## config.mk

```make
export PLATFORM = asap7
export DESIGN_NAME = clock24_time
export DESIGN_NICKNAME = d
export VERILOG_FILES = /design/src/rtl/clock24_pkg.sv /design/src/rtl/clock24_time_bcd_mod_counter.sv /design/src/rtl/clock24_time.sv
export SDC_FILE = /design/constraint.sdc
export NUM_CORES = 1
export LEC_CHECK = 0
export ABC_AREA = 1
export BUFFER_PORTS_ARGS = -buffer_cell BUFx2_ASAP7_75t_R
export CORE_MARGIN = 1
export CORE_UTILIZATION = 50
export CORNER = BC
export DETAILED_ROUTE_END_ITERATION = 10
export PLACE_DENSITY_LB_ADDON = 0.05
export REMOVE_ABC_BUFFERS = 1
export SLEW_MARGIN = 20
export SYNTH_ARGS = -nofsm -noshare
export SYNTH_HDL_FRONTEND = slang
export SYNTH_HIERARCHICAL = 1
export SYNTH_MINIMUM_KEEP_SIZE = 0
export SYNTH_SLANG_ARGS = --single-unit
```

## constraint.sdc

```tcl
# times in ps, capacitances in fF
create_clock -name CLK -period 625 [get_ports CLK]
set_input_delay 0 -clock CLK [delete_from_list [all_inputs] [get_ports CLK]]
set_output_delay 0 -clock CLK [all_outputs]
set_load 5 [all_outputs]
```

## src/rtl/clock24_pkg.sv

```systemverilog
// Shared types and constants for the clock24 time-of-day path: FSM states, BCD limits, SETSEL codes.
// No logic here; latency and backpressure are properties of the modules that import it.
package clock24_pkg;

   typedef enum logic [2:0] {
      ST_RUN       = 3'd0,
      ST_SET_HOUR  = 3'd1,
      ST_SET_MIN   = 3'd2,
      ST_SET_AHOUR = 3'd3,
      ST_SET_AMIN  = 3'd4
   } state_t;

   localparam logic [7:0] BCD_MAX_HOUR = 8'h23;
   localparam logic [7:0] BCD_MAX_MIN  = 8'h59;
   localparam logic [7:0] BCD_MAX_CS   = 8'h99;

   localparam logic [1:0] SETSEL_RUN   = 2'b00;
   localparam logic [1:0] SETSEL_HOUR  = 2'b01;
   localparam logic [1:0] SETSEL_MIN   = 2'b10;
   localparam logic [1:0] SETSEL_ALARM = 2'b11;

   function automatic logic [1:0] setsel_of(input state_t st);
      logic [1:0] sel;
      case (st)
         ST_SET_HOUR:  sel = SETSEL_HOUR;
         ST_SET_MIN:   sel = SETSEL_MIN;
         ST_SET_AHOUR: sel = SETSEL_ALARM;
         ST_SET_AMIN:  sel = SETSEL_ALARM;
         default:      sel = SETSEL_RUN;
      endcase
      return sel;
   endfunction

endpackage

```

## src/rtl/clock24_time_bcd_mod_counter.sv

```systemverilog
// Two-digit packed-BCD counter wrapping at MAX, with clear, enable and combinational carry-out.
// One-cycle update; no backpressure, counts on every enabled cycle.
module bcd_mod_counter #(
   parameter logic [7:0] MAX  = 8'h99,
   parameter logic [7:0] INIT = 8'h00
) (
   input  logic       CLK,
   input  logic       RST,
   input  logic       clr,
   input  logic       en,
   output logic [7:0] q,
   output logic [7:0] nxt,
   output logic       co
);

   logic [7:0] inc_val;

   always_comb begin
      inc_val = q;
      if (q == MAX)
         inc_val = 8'h00;
      else if (q[3:0] == 4'h9)
         inc_val = {q[7:4] + 4'h1, 4'h0};
      else
         inc_val = {q[7:4], q[3:0] + 4'h1};

      nxt = q;
      if (clr)
         nxt = 8'h00;
      else if (en)
         nxt = inc_val;
   end

   // carry only on a real wrap; a clear never ripples into the next field
   assign co = en & ~clr & (q == MAX);

   always_ff @(posedge CLK) begin
      if (RST)
         q <= INIT;
      else
         q <= nxt;
   end

endmodule

```

## src/rtl/clock24_time.sv

```systemverilog
// 24-hour BCD time-of-day counter with MODE/INC setting; optional alarm under CLOCK24_ALARM_EN.
// All outputs registered, one-cycle latency; no backpressure, CE10 counted once per enabled cycle.
module clock24_time
   import clock24_pkg::*;
#(
   parameter logic [7:0] PRESET_HOUR = 8'h00,
   parameter logic [7:0] PRESET_MIN  = 8'h00
) (
   input  logic       CLK,
   input  logic       RST,
   input  logic       CE10,
   input  logic       MODE,
   input  logic       INC,
   output logic [7:0] HOUR,
   output logic [7:0] MIN,
   output logic [7:0] SEC,
   output logic [7:0] CS,
   output logic [1:0] SETSEL,
`ifdef CLOCK24_ALARM_EN
   output logic       ALARM,
`endif
   output logic       CE_SEC
);

   state_t     state, state_nxt;
   logic       run, inc_ok, clr_sc;
   logic       cs_en, cs_co, sec_co, min_co, hour_co;
   logic       min_en, hour_en;
   logic [7:0] cs_nxt, sec_nxt, min_nxt, hour_nxt;

   always_comb begin
      state_nxt = state;
      if (MODE) begin
         case (state)
            ST_RUN:      state_nxt = ST_SET_HOUR;
            ST_SET_HOUR: state_nxt = ST_SET_MIN;
`ifdef CLOCK24_ALARM_EN
            ST_SET_MIN:   state_nxt = ST_SET_AHOUR;
            ST_SET_AHOUR: state_nxt = ST_SET_AMIN;
`endif
            default:     state_nxt = ST_RUN;
         endcase
      end
   end

   assign run    = (state == ST_RUN);
   assign inc_ok = INC & ~MODE;
   assign cs_en  = run & CE10 & ~MODE;
   assign clr_sc = MODE & (state == ST_SET_MIN);
   // in SET states the field steps on INC alone; run-mode carries are blocked
   assign min_en  = run ? sec_co : ((state == ST_SET_MIN) & inc_ok);
   assign hour_en = run ? min_co : ((state == ST_SET_HOUR) & inc_ok);

   bcd_mod_counter #(.MAX(BCD_MAX_CS), .INIT(8'h00)) u_cs (
      .CLK(CLK), .RST(RST), .clr(clr_sc), .en(cs_en), .q(CS), .nxt(cs_nxt), .co(cs_co)
   );
   bcd_mod_counter #(.MAX(BCD_MAX_MIN), .INIT(8'h00)) u_sec (
      .CLK(CLK), .RST(RST), .clr(clr_sc), .en(cs_co), .q(SEC), .nxt(sec_nxt), .co(sec_co)
   );
   bcd_mod_counter #(.MAX(BCD_MAX_MIN), .INIT(PRESET_MIN)) u_min (
      .CLK(CLK), .RST(RST), .clr(1'b0), .en(min_en), .q(MIN), .nxt(min_nxt), .co(min_co)
   );
   bcd_mod_counter #(.MAX(BCD_MAX_HOUR), .INIT(PRESET_HOUR)) u_hour (
      .CLK(CLK), .RST(RST), .clr(1'b0), .en(hour_en), .q(HOUR), .nxt(hour_nxt), .co(hour_co)
   );

   always_ff @(posedge CLK) begin
      if (RST) begin
         state  <= ST_RUN;
         SETSEL <= SETSEL_RUN;
         CE_SEC <= 1'b0;
      end else begin
         state  <= state_nxt;
         SETSEL <= setsel_of(state_nxt);
         CE_SEC <= cs_co;
      end
   end

`ifdef CLOCK24_ALARM_EN
   logic [7:0] ahour, amin, ahour_nxt, amin_nxt;
   logic       ahour_co, amin_co;
   logic       unused_alarm;

   bcd_mod_counter #(.MAX(BCD_MAX_HOUR), .INIT(8'h07)) u_ahour (
      .CLK(CLK), .RST(RST), .clr(1'b0), .en((state == ST_SET_AHOUR) & inc_ok),
      .q(ahour), .nxt(ahour_nxt), .co(ahour_co)
   );
   bcd_mod_counter #(.MAX(BCD_MAX_MIN), .INIT(8'h00)) u_amin (
      .CLK(CLK), .RST(RST), .clr(1'b0), .en((state == ST_SET_AMIN) & inc_ok),
      .q(amin), .nxt(amin_nxt), .co(amin_co)
   );

   assign unused_alarm = ^{cs_nxt, sec_nxt, hour_co, ahour_co, amin_co};

   // compare next-state values so ALARM tracks HOUR/MIN on the same edge and drops on entering SET
   always_ff @(posedge CLK) begin
      if (RST)
         ALARM <= 1'b0;
      else
         ALARM <= (state_nxt == ST_RUN) && (hour_nxt == ahour_nxt) && (min_nxt == amin_nxt);
   end
`else
   logic unused_nxt;
   assign unused_nxt = ^{cs_nxt, sec_nxt, min_nxt, hour_nxt, hour_co};
`endif

endmodule

```

# [Word level (Yosys, flattened, before mapping)]
# Index checks and enable logic that the tools add are counted.
[classes] muxes=13 add_sub_neg=8 n_eq_ne=14 reduce_logical=11 bitwise_logic=13
[op_table] op="two-way mux 8 bit" count=8
[op_table] op="adder 4 x 1 -> 4 bit (second input constant)" count=8
[op_table] op="equality test 4 bit (second input constant)" count=4
[op_table] op="equality test 8 x 7 -> 1 bit (second input constant)" count=2
[op_table] op="bitwise AND 1 bit" count=11
[op_table] op="equality test 3 x 2 -> 1 bit (second input constant)" count=3
[op_table] op="equality test 8 x 6 -> 1 bit (second input constant)" count=1
[op_table] op="equality test 8 bit (second input constant)" count=1
[op_table] op="AND reduction 2 bit" count=4
[op_table] op="nonzero test 2 bit" count=4
[op_table] op="equality test 3 x 1 -> 1 bit (second input constant)" count=2
[op_table] op="case mux 2 bit (3 select lines)" count=1
[op_table] op="case mux 2 bit (2 select lines)" count=1
[op_table] op="OR reduction 2 bit" count=2
[op_table] op="equality test 3 bit (second input constant)" count=1
[op_table] op="zero test 3 bit" count=1
[op_table] op="two-way mux 3 bit" count=1
[op_table] op="two-way mux 1 bit" count=2
[op_table] op="NOT 1 bit" count=2
[word_totals] regBits=38 in_bits=5 word_cells=70

# [Longest topological paths before layout]
# Gate-level depths: netlist of the first run.
[depth] depth_word=11 mapped_depth=22 depth_no_buf=22

# [Cells and area by module]
# The synthesis of the first run kept the hierarchy.
[modules_own_cells] module="bcd_mod_counter at u_min ..." area_each_um2=9.331 instances=2 cells_each=73
[modules_own_cells] module="bcd_mod_counter at u_hour" area_each_um2=8.850 instances=1 cells_each=70
[modules_own_cells] module="bcd_mod_counter at u_cs" area_each_um2=8.077 instances=1 cells_each=69
[modules_own_cells] module="clock24_time" area_each_um2=5.555 instances=1 cells_each=44

# [Least setup slack after synthesis of the first run]
# Ideal clock, no wire load.
[synth_timing] path_kind="reg2reg" startpoint="register state[0]" endpoint="register u_hour.q[2]" path_stages_with_launch=23 slack_ps=178.9 arrival_time_ps=431.1 n_path_buf=0 setup_ps=14.9 path_cell_list="DFFHQNx1 -> INVx8 -> NOR2x2 -> AND3x1 -> INVx1 -> NOR2x1 -> NAND2x1 -> NOR2x1 -> AND3x1 -> NAND3x2 -> NOR2x2 -> AND4x1 -> AO32x1 -> NAND3x2 -> NOR2x2 -> AND4x1 -> AO32x1 -> NAND2x2 -> NOR2x2 -> INVx2 -> OAI21x1 -> NOR2x2 -> AND2x4"
[synth_via] elab_chain_cells=10 word_cells_on_any_way=16
[synth_lines] element="from (decl)" line_no="clock24_time.sv:25" text="state_t state, state_nxt;"
[synth_lines] element="from (signal assigned)" line_no="clock24_time.sv:73" text="state <= state_nxt;"
[synth_lines] element="zero test 3 bit" line_no="clock24_time.sv:46" text="assign run = (state == ST_RUN);"
[synth_lines] element="bitwise AND 1 bit (2 in series)" line_no="clock24_time.sv:48" text="assign cs_en = run & CE10 & ~MODE;"
[synth_lines] element="via cs_en" line_no="clock24_time.sv:27" text="logic cs_en, cs_co, sec_co, min_co, hour_co;"
[synth_lines] element="bitwise AND 1 bit (2 in series)" line_no="clock24_time_bcd_mod_counter.sv:35" text="assign co = en & ~clr & (q == MAX);"
[synth_lines] element="via cs_co" line_no="clock24_time.sv:27"
[synth_lines] element="bitwise AND 1 bit (2 in series)" line_no="clock24_time_bcd_mod_counter.sv:35"
[synth_lines] element="via sec_co" line_no="clock24_time.sv:27"
[synth_lines] element="two-way mux 1 bit" line_no="clock24_time.sv:51" text="assign min_en = run ? sec_co : ((state == ST_SET_MIN) & inc_ok);"
[synth_lines] element="via min_en" line_no="clock24_time.sv:28" text="logic min_en, hour_en;"
[synth_lines] element="bitwise AND 1 bit" line_no="clock24_time_bcd_mod_counter.sv:35"
[synth_lines] element="via min_co" line_no="clock24_time.sv:27"
[synth_lines] element="two-way mux 1 bit" line_no="clock24_time.sv:52" text="assign hour_en = run ? min_co : ((state == ST_SET_HOUR) & inc_ok);"
[synth_lines] element="via hour_en" line_no="clock24_time.sv:28"
[synth_lines] element="to (signal assigned)" line_no="clock24_time_bcd_mod_counter.sv:41" text="q <= nxt;"
[synth_lines] element="to (decl)" line_no="clock24_time_bcd_mod_counter.sv:11" text="output logic [7:0] q,"
# The timed path passes the listed nets, and every way through them passes these cells.
# A chain may end at the register's enable or synchronous reset.

# [Worst setup path in the final report of the first run]
# Same ends and word-level chain as after synthesis.

==> results.md, run 1 <==
- Status: finished clean
- Final-report setup violation count: 0
- Critical path endpoint category: flop
- Rel. slew slack: 64.4%
- I/O pin count: 40
- Routed len/inst: 1.46 µm
- Post-Route WL: around 620 µm
- Min Clock Period, post-route: 465 ps
- Clock buffer depth: 2
- Total power: approximately 0.16 mW
- Max Fanout on Critical Path: 5
- Starting Density: 51.7%
- Slew Limit Fails: 0
- CP top delay family: simple AND/OR/NAND/NOR gates
- Largest net degree at the start of global routing: 24
- R2R Setup Slk: 160 ps
- CP Cell Sequence: INVx8, NOR2x2, AND3x1, INVx1, NOR2x1, NAND2x1, NOR2x1, AND3x1, NAND3x2, NOR2x2, AND4x1, AO32x1, NAND3x2, NOR2x2, AND4x1, AO32x1, NAND2x2, NOR2x2, XOR2x2, NOR2x2, AND2x4
- First-pass DRT Iterations: 3
- Gr ovfl total: 0
- Worst Path Arrival: 499 ps
- CTS H-tree lvls: 2
- Synthesis-to-finish area growth: 13.2%
- Post-Syn Area: 39.3 µm²
- Reg2reg end: u_hour/q[2]
- DRT iter0 DRCs: slightly above 40
- Worst IR Drop VDD: 1.28 mV
- CORE AREA: 76.0 µm²
- Cell count after synthesis: 310
- Required @ worst endpoint: 659 ps
- Chip Width: 10.9 µm
- Cts bufs inserted: 5
- Share of cells above drive strength 1: between 40% and 50%
- Area of the multi-input gates: ~24 µm²
- Ant. Diodes: 0
- Final Hold Vio Count: 0
- Crit-path slowest cell: DFFHQNx1
- First-pass GRT wire length: between 1000 and 1500 µm
- CP Class: flop to flop
- Antenna violation net count after detailed routing: 0
- FF-to-FF Start: state[0]
- Dpl ws: 156 ps
- Fin Setup TNS: 0 ps
- Routed M3 length: 303 µm
- Worst hold path type: input pin to flop
- Clk slew on worst S/H paths: about 26 ps
- Hold endpoint: state[1]
- WP buf/inv: 2
- PortBufs: 39
- M4 WL: 32 µm
- CP startpoint kind: flop
- Post-CTS setup buffer count: 0
- Power Dens Cells: 3610 nW/µm²
- Tcrit/Tclk final: 74.5%
- Die Span Y: 10.9 µm
- Max-cap viol count: 0
- Syn_area_per_cell: 0.127 µm²
- CTS Root Buffer Type: BUFx2
- Worst stage delay on the critical path: 62 ps
- Leakage: 27.7 nW
- Die ar.: 118 µm²
- DR vias/cell: 5.82
- Final worst slack: 160 ps
- Most frequent CP cell: NOR2x2
- Sequential Area: ~11 µm²
- Worst-Margin Slew: 114 ps
- Cells on Worst Hold Path: 4
- Via count: 2467
- Peak Freq: 2150 MHz
- RSZ-0062 raised after global routing: no
- Row count: 32
- Hold_sp: MODE
- DP Wirelength: 499 µm
- Nets: ~360
- Clock latency on the worst-skew pair: 40 ps
- Worst Reg-to-Reg Cells: 21
- Yosys warns: 36
- CTS Sinks: 38
- Placer Congestion: 0.546
- Filler cells: 431
- CTS tree: done
- Total global-route track usage: 6.69%
- Vias in the first global route: 2375
- Clock skew: ~3.9 ps
- Remaining routing DRC violations: 0
- M2 WL: approximately 270 µm
[how the worst max path moves through the flow]
stage	start	endpoint	slack, ps	cells after the start
floorplan	state[0]	u_hour/q[2]	181	21
global placement	state[0]	u_hour/q[2]	161	21
detailed placement	state[0]	u_hour/q[2]	156	21
CTS	state[0]	u_hour/q[2]	159	21
global route	state[0]	u_hour/q[2]	144	21
finish	state[0]	u_hour/q[2]	160	21
[report_power, final]
part | total, mW | switching [mW] | internal (mW)
registers | 0.0938 | 0.00157 | 0.0923
logic | 0.0190 | 0.0127 | 0.00630
clock network | 0.0477 | 0.0319 | 0.0158
[stage by stage]
step / hold WS [ps] / utilization [%] / cell area, µm² / instances
after global placement: 30.5 / 57.5 / 43.7 / 414
final: 4.51 / 58.5 / 44.5 / 424
after floorplan: -4.74 / - / 39.0 / 311
after CTS: 3.59 / 58.5 / 44.5 / 424
after global routing: 3.61 / 58.5 / 44.5 / 424
after detailed placement: 31.1 / 57.5 / 43.7 / 414
[what timing repair did]
item,in CTS,in global routing
hold buffers,2,0
endpoints found under the hold margin,5,0
gates resized for setup,0,0
[area by class of cell]
cell class              instances  area share, %
flip-flops and latches         38           24.9
inverters                      66           8.49
tie cells                       6          0.590
repair buffers                 41           6.72
clock inverters                 1          0.164
well taps                      64           4.20
clock buffers                   7           1.15
multi-input cells             201           53.8
[registers in the layout, summed over array words and instances, names as in the netlist]
name      flops
u_cs/q        8
u_hour/q      8
u_min/q       8
u_sec/q       8
state         3
SETSEL        2
CE_SEC        1
[worst min-delay path, stage by stage]
cell and delay [ps]:
BUFx2 11, BUFx2 22, OAI21x1 13, AOI21x1 9
[layout by cell type (no fill, tap or decap), types with 6 or more instances in the layout]
cell and count:
DFFHQNx1 38, BUFx2 48, AND2x2 16, AO21x1 10, INVx4 8, AOI211x1 6, OAI21x1 14, NAND2x1 27
NOR2x1 33, NOR2x2 11, AOI21x1 12, INVx2 16, NAND2x2 11, TIELOx1 6, NAND3x1 6, NOR3x1 10
AND3x1 8, AND2x4 6, INVx1 36
[routing by layer]
metal	GRT usage (%)	vias to the layer above	share of wire, %
M7	0	-	0
M5	2.05	0	2.4
M2	15.1	1316	43
M4	2.41	24	5.2
M3	13.0	77	49
M6	0	0	0
M1	-	1050	-
No activity file was read; power rests on OpenSTA's default activity.
==> inputs of run 2 (changes only) <==
clock period = 480 ps   (was 625 ps; I/O delays follow)
==> results.md, run 2 (synthesis results as in run 1) <==
- CP Class: flop to flop (unchanged)
- Routed len/inst: 1.46 µm (about the same)
- Fin Setup TNS: 0 ps (unchanged)
- Leakage: 28.3 nW (was 27.7 nW)
- Critical path endpoint category: flop (unchanged)
- RSZ-0062 raised after global routing: no (unchanged)
- CP startpoint kind: flop (unchanged)
- Tcrit/Tclk final: 96.1% (was 74.5%)
- Via count: 2460 (was 2467)
- Rel. slew slack: 65.4% (was 64.4%)
- Clock skew: 3.35 ps (was 3.88 ps)
- Clock buffer depth: 2 (unchanged)
- Slew Limit Fails: 0 (unchanged)
- Synthesis-to-finish area growth: 14.2% (was 13.2%)
- Required @ worst endpoint: 512 ps (was 659 ps)
- Final worst slack: 18.8 ps (was 160 ps)
- Nets: 366 (was 364)
- CTS Sinks: 38 (unchanged)
- DR vias/cell: 5.77 (was 5.82)
- First-pass GRT wire length: 1060 µm (was 1050 µm)
- Gate power share: 11.1% (was 11.9%)
- Cts bufs inserted: 5 (unchanged)
- Worst Path Arrival: 493 ps (was 499 ps)
- Max Fanout on Critical Path: 5 (unchanged)
- Gr ovfl total: 0 (unchanged)
- Clock power frac: 34.6% (was 29.7%)
- I/O pin count: 40 (unchanged)
- Antenna violation net count after detailed routing: 0 (unchanged)
- CP top delay family: simple AND/OR/NAND/NOR gates (unchanged)
- Total global-route track usage: 6.71% (was 6.69%)
- Total power: 0.225 mW (was 0.161 mW)
- Min Clock Period, post-route: 461 ps (was 465 ps)
- Commonest non-fill, non-tap cells in the layout: BUFx2 (47), DFFHQNx1 (37), INVx1 (36), NOR2x1 (33), NAND2x1 (27) (was BUFx2 (48), DFFHQNx1 (38), INVx1 (36), NOR2x1 (33), NAND2x1 (27))
- Chip Width: 10.9 µm (unchanged)
- Remaining routing DRC violations: 0 (unchanged)
- DP Wirelength: 505 µm (was 499 µm)
- Worst hold path type: input pin to flop (unchanged)
- Most frequent CP cell: NOR2x2 (unchanged)
- Switching portion of total power: 26.9% (was 28.8%)
- Worst stage delay on the critical path: 60 ps (was 62 ps)
- CTS tree: done (unchanged)
- Largest net degree at the start of global routing: 24 (unchanged)
- CP Cell Sequence: INVx8, NOR2x2, AND3x1, INVx1, NOR2x1, NAND2x1, NOR2x1, AND3x1, NAND3x2, NOR2x2, AND4x1, AO32x1, NAND3x2, NOR2x2, AND4x1, AO32x1, NAND2x2, NOR2x2, XOR2x2, NOR2x2, AND2x4 (unchanged)
- Worst-Margin Slew: 111 ps (was 114 ps)
- CORE AREA: 76.0 µm² (unchanged)
- PortBufs: 39 (unchanged)
- Cells after DPL: 416 (was 414)
- Post-Route WL: 621 µm (was 620 µm)
- Int Power: 0.164 mW (was 0.114 mW)
- Clock latency on the worst-skew pair: 40 ps (about the same)
- Levels on crit path: 21 (unchanged)
- Non-Filler Instances: 426 (was 424)
- Peak Freq: 2170 MHz (was 2150 MHz)
- Final Hold Vio Count: 0 (unchanged)
- Placer Congestion: 0.548 (was 0.546)
- Switching pwr: 0.0605 mW (was 0.0462 mW)
- WP buf/inv: 2 (unchanged)
- Clk slew on worst S/H paths: 26 ps (about the same)
- Most common cell after layout, fill and taps aside: BUFx2 (unchanged)
- DRT iter0 DRCs: 31 (was 41)
- Die ar.: 118 µm² (unchanged)
- Die Span Y: 10.9 µm (unchanged)
- Share of cells above drive strength 1: 40.9% (was 40.3%)
- First-pass DRT Iterations: 2 (was 3)
- Starting Density: 51.7% (unchanged)
- Final Util: 59.0% (was 58.5%)
- Worst IR Drop VDD: 1.23 mV (was 1.28 mV)
- CTS Root Buffer Type: BUFx2 (unchanged)
- Dpl ws: 9.95 ps (was 156 ps)
- Crit-path slowest cell: DFFHQNx2 (was DFFHQNx1)
- Power Dens Cells: 5010 nW/µm² (was 3610 nW/µm²)
- Ant. Diodes: 0 (unchanged)
- Status: finished clean (unchanged)
- Worst Reg-to-Reg Cells: 21 (unchanged)
- Cells on Worst Hold Path: 2 (was 4)
- Max-cap viol count: 0 (unchanged)
- Final-report setup violation count: 0 (unchanged)
- CTS H-tree lvls: 2 (unchanged)
- Row count: 32 (unchanged)
- Vias in the first global route: 2441 (was 2375)
- Sequential share of power: 54.4% (was 58.4%)
[run 2: layout make-up]
type	count	area, µm²
Timing Repair Buffer	43	3.16
Clock buffer	8	0.787
Inverter	66	3.78
Fill cell	453	31.2
Tie cell	6	0.262
Multi-Input combinational cell	201	23.9
Sequential cell	38	11.1
Tap cell	64	1.87
[run 2: stage by stage]
step / cell area [µm²] / hold slack, ps
3_5_place_dp: 43.9 / 30.9
3_3_place_gp: 43.9 / 30.6
6_report: 44.9 / 4.44
5_1_grt: 44.9 / 4.69
4_1_cts: 44.8 / 3.71
2_1_floorplan: 39.0 / -4.74
[run 2: path summary, 6_finish.rpt]
check / from / end / slack [ps]
setup / recovery: state[0] / u_hour/q[2] / 19
hold / removal: RST / u_min/q[4] / 4
setup reg to reg: state[0] / u_hour/q[2] / 19
hold reg to reg: u_hour/q[6] / u_hour/q[6] / 48
[run 2: power groups by stage]
stage,sequential [mW],combinational [mW],clock (mW)
after floorplan,0.127,0.0185,0
after global placement,0.127,0.0247,0
after detailed placement,0.127,0.0246,0
after CTS,0.122,0.0250,0.0787
after global routing,0.122,0.0260,0.0819
final,0.122,0.0249,0.0777
[run 2: repair_timing]
item                                    4_1_cts  5_1_grt
resized for setup                             0        1
hold buffers                                  2        0
endpoints found under the setup margin        0        3
setup buffers                                 0        0
hold endpoints to repair                      4        0
[run 2: metal layers]
metal / global-route usage, % / share of wire [%] / wire, µm / vias to the layer above
M1: - / - / - / 1053
M2: 14.5 / 43 / 266 / 1305
M3: 13.9 / 49 / 306 / 76
M4: 2.01 / 4.5 / 28 / 26
M5: 2.15 / 3.1 / 19 / 0
M6: 0 / 0 / 0 / 0
M7: 0 / 0 / 0 / -
==> inputs of run 3 (changes only) <==
HOLD_SLACK_MARGIN = 8.0   (was default)
RECOVER_POWER = 25   (was default)
==> results.md, run 3 (synthesis results as in run 1) <==
- Status: finished clean (unchanged)
- Slew Limit Fails: 0 (unchanged)
- RSZ-0062 raised after global routing: no (unchanged)
- Placed Area: 43.9 µm² (unchanged)
- Post-Route WL: 616 µm (was 621 µm)
- First-pass GRT wire length: 1070 µm (was 1060 µm)
- Placer Congestion: 0.548 (unchanged)
- CP Class: flop to flop (unchanged)
- Chip Width: 10.9 µm (unchanged)
- Post-CTS setup buffer count: 0 (unchanged)
- Share of cells above drive strength 1: 39.6% (was 40.9%)
- Final Hold Vio Count: 0 (unchanged)
- Max-cap viol count: 0 (unchanged)
- Synthesis-to-finish area growth: 14.1% (was 14.2%)
- Clock latency on the worst-skew pair: 40 ps (about the same)
- Starting Density: 51.7% (unchanged)
- Die ar.: 118 µm² (unchanged)
- Gr ovfl total: 0 (unchanged)
- R2R Setup Slk: 19 ps (about the same)
- Final worst slack: 18.8 ps (about the same)
- PortBufs: 39 (unchanged)
- CORE AREA: 76.0 µm² (unchanged)
- Commonest non-fill, non-tap cells in the layout: BUFx2 (50), INVx1 (41), DFFHQNx1 (37), NOR2x1 (34), NAND2x1 (27) (was BUFx2 (47), DFFHQNx1 (37), INVx1 (36), NOR2x1 (33), NAND2x1 (27))
- Filler cells: 462 (was 453)
- First-pass DRT Iterations: 3 (was 2)
- Critical path endpoint category: flop (unchanged)
- DP Wirelength: 505 µm (unchanged)
- Fin Setup TNS: 0 ps (unchanged)
- Row count: 32 (unchanged)
- CTS Sinks: 38 (unchanged)
- Final Util: 59.0% (about the same)
- Remaining routing DRC violations: 0 (unchanged)
- Vias in the first global route: 2457 (was 2441)
- CP startpoint kind: flop (unchanged)
- Crit-path slowest cell: DFFHQNx2 (unchanged)
- DR vias/cell: 5.71 (was 5.77)
- Most common cell after layout, fill and taps aside: BUFx2 (unchanged)
- Tcrit/Tclk final: 96.1% (about the same)
- Dpl ws: 9.95 ps (unchanged)
- Clock buffer depth: 2 (unchanged)
- Min Clock Period, post-route: 461 ps (about the same)
- Rel. slew slack: 65.6% (was 65.4%)
- Final-report setup violation count: 0 (unchanged)
- Final Instance Area: 44.8 µm² (was 44.9 µm²)
- CP Cell Sequence: INVx8, NOR2x2, AND3x1, INVx1, NOR2x1, NAND2x1, NOR2x1, AND3x1, NAND3x2, NOR2x2, AND4x1, AO32x1, NAND3x2, NOR2x2, AND4x1, AO32x1, NAND2x2, NOR2x2, XOR2x2, NOR2x2, AND2x4 (unchanged)
- Total power: 0.225 mW (about the same)
- Nets: 368 (was 366)
- Clock skew: 3.46 ps (was 3.35 ps)
- CTS tree: done (unchanged)
- Worst stage delay on the critical path: 60 ps (about the same)
- Max Fanout on Critical Path: 5 (unchanged)
- DRT iter0 DRCs: 39 (was 31)
- Ant. Diodes: 0 (unchanged)
- Worst hold path type: input pin to flop (unchanged)
- CTS Root Buffer Type: BUFx2 (unchanged)
- Routed len/inst: 1.44 µm (was 1.46 µm)
- Peak Freq: 2170 MHz (about the same)
- Largest net degree at the start of global routing: 24 (unchanged)
- Total global-route track usage: 6.75% (was 6.71%)
- Required @ worst endpoint: 512 ps (about the same)
- Worst-Margin Slew: 110 ps (was 111 ps)
- Most frequent CP cell: NOR2x2 (unchanged)
- Worst IR Drop VDD: 1.24 mV (was 1.23 mV)
- Clk slew on worst S/H paths: 26 ps (about the same)
- Power Dens Cells: 5030 nW/µm² (was 5010 nW/µm²)
- I/O pin count: 40 (unchanged)
- Cts bufs inserted: 5 (unchanged)
- Worst Path Arrival: 493 ps (about the same)
- CTS H-tree lvls: 2 (unchanged)
- Antenna violation net count after detailed routing: 0 (unchanged)
- Leakage: 28.1 nW (was 28.3 nW)
- Die Span Y: 10.9 µm (unchanged)
- Via count: 2446 (was 2460)
run 3: changes by cell type in the layout (fill, tap and decap cells not counted), sizes merged:
cell | previous run | this run
BUF | 51 | 53
run 3: worst max-delay path, delay by kind of cell (launching register included):
kind | cells | cell delay [ps]
buffers and inverters | 2 | 24
flip-flops | 1 | 60
AND/OR/NAND/NOR | 16 | 271
XOR/XNOR | 1 | 25
AO/OA/AOI/OAI | 2 | 67
run 3: final cells by class:
type	instances	area, µm²	share of cell area, %
Tie cell	6	0.262	0.585
Tap cell	64	1.87	4.16
Inverter	66	3.67	8.20
Timing Repair Buffer	45	3.30	7.35
Multi-Input combinational cell	201	23.9	53.2
Sequential cell	38	11.1	24.7
Clock buffer	8	0.787	1.76
run 3: final timing paths:
| path | cells past startpoint | startpoint | endpoint |
|---|---|---|---|
| worst max-delay path | 21 | state[0] | u_hour/q[2] |
| worst min-delay path | 6 | CE10 | u_cs/q[0] |
| worst max register to register | 21 | state[0] | u_hour/q[2] |
| worst min register to register | 1 | u_hour/q[6] | u_hour/q[6] |
run 3: what timing repair did:
action / CTS / global route
hold buffers: 4 / 0
setup endpoints to repair: 0 / 3
hold endpoints to repair: 13 / 0
resized for setup: 0 / 1
run 3: stage by stage:
stage | cells | hold slack [ps]
2_1_floorplan | 311 | -4.74
3_3_place_gp | 416 | 30.6
3_5_place_dp | 416 | 30.9
4_1_cts | 428 | 12.6
5_1_grt | 428 | 15.0
6_report | 428 | 14.0
run 3: power by group:
part | switching [mW] | internal (mW) | total [mW]
logic | 0.0166 | 0.00853 | 0.0251
registers | 0.00202 | 0.120 | 0.122
clock network | 0.0421 | 0.0358 | 0.0779
total | 0.0607 | 0.165 | 0.225
run 3: routing by layer:
| metal | wire length (µm) | GRT usage [%] |
|---|---|---|
| M7 | 0 | 0 |
| M6 | 0 | 0 |
| M5 | 18 | 2.15 |
| M4 | 27 | 2.01 |
| M3 | 305 | 13.9 |
| M2 | 264 | 14.6 |
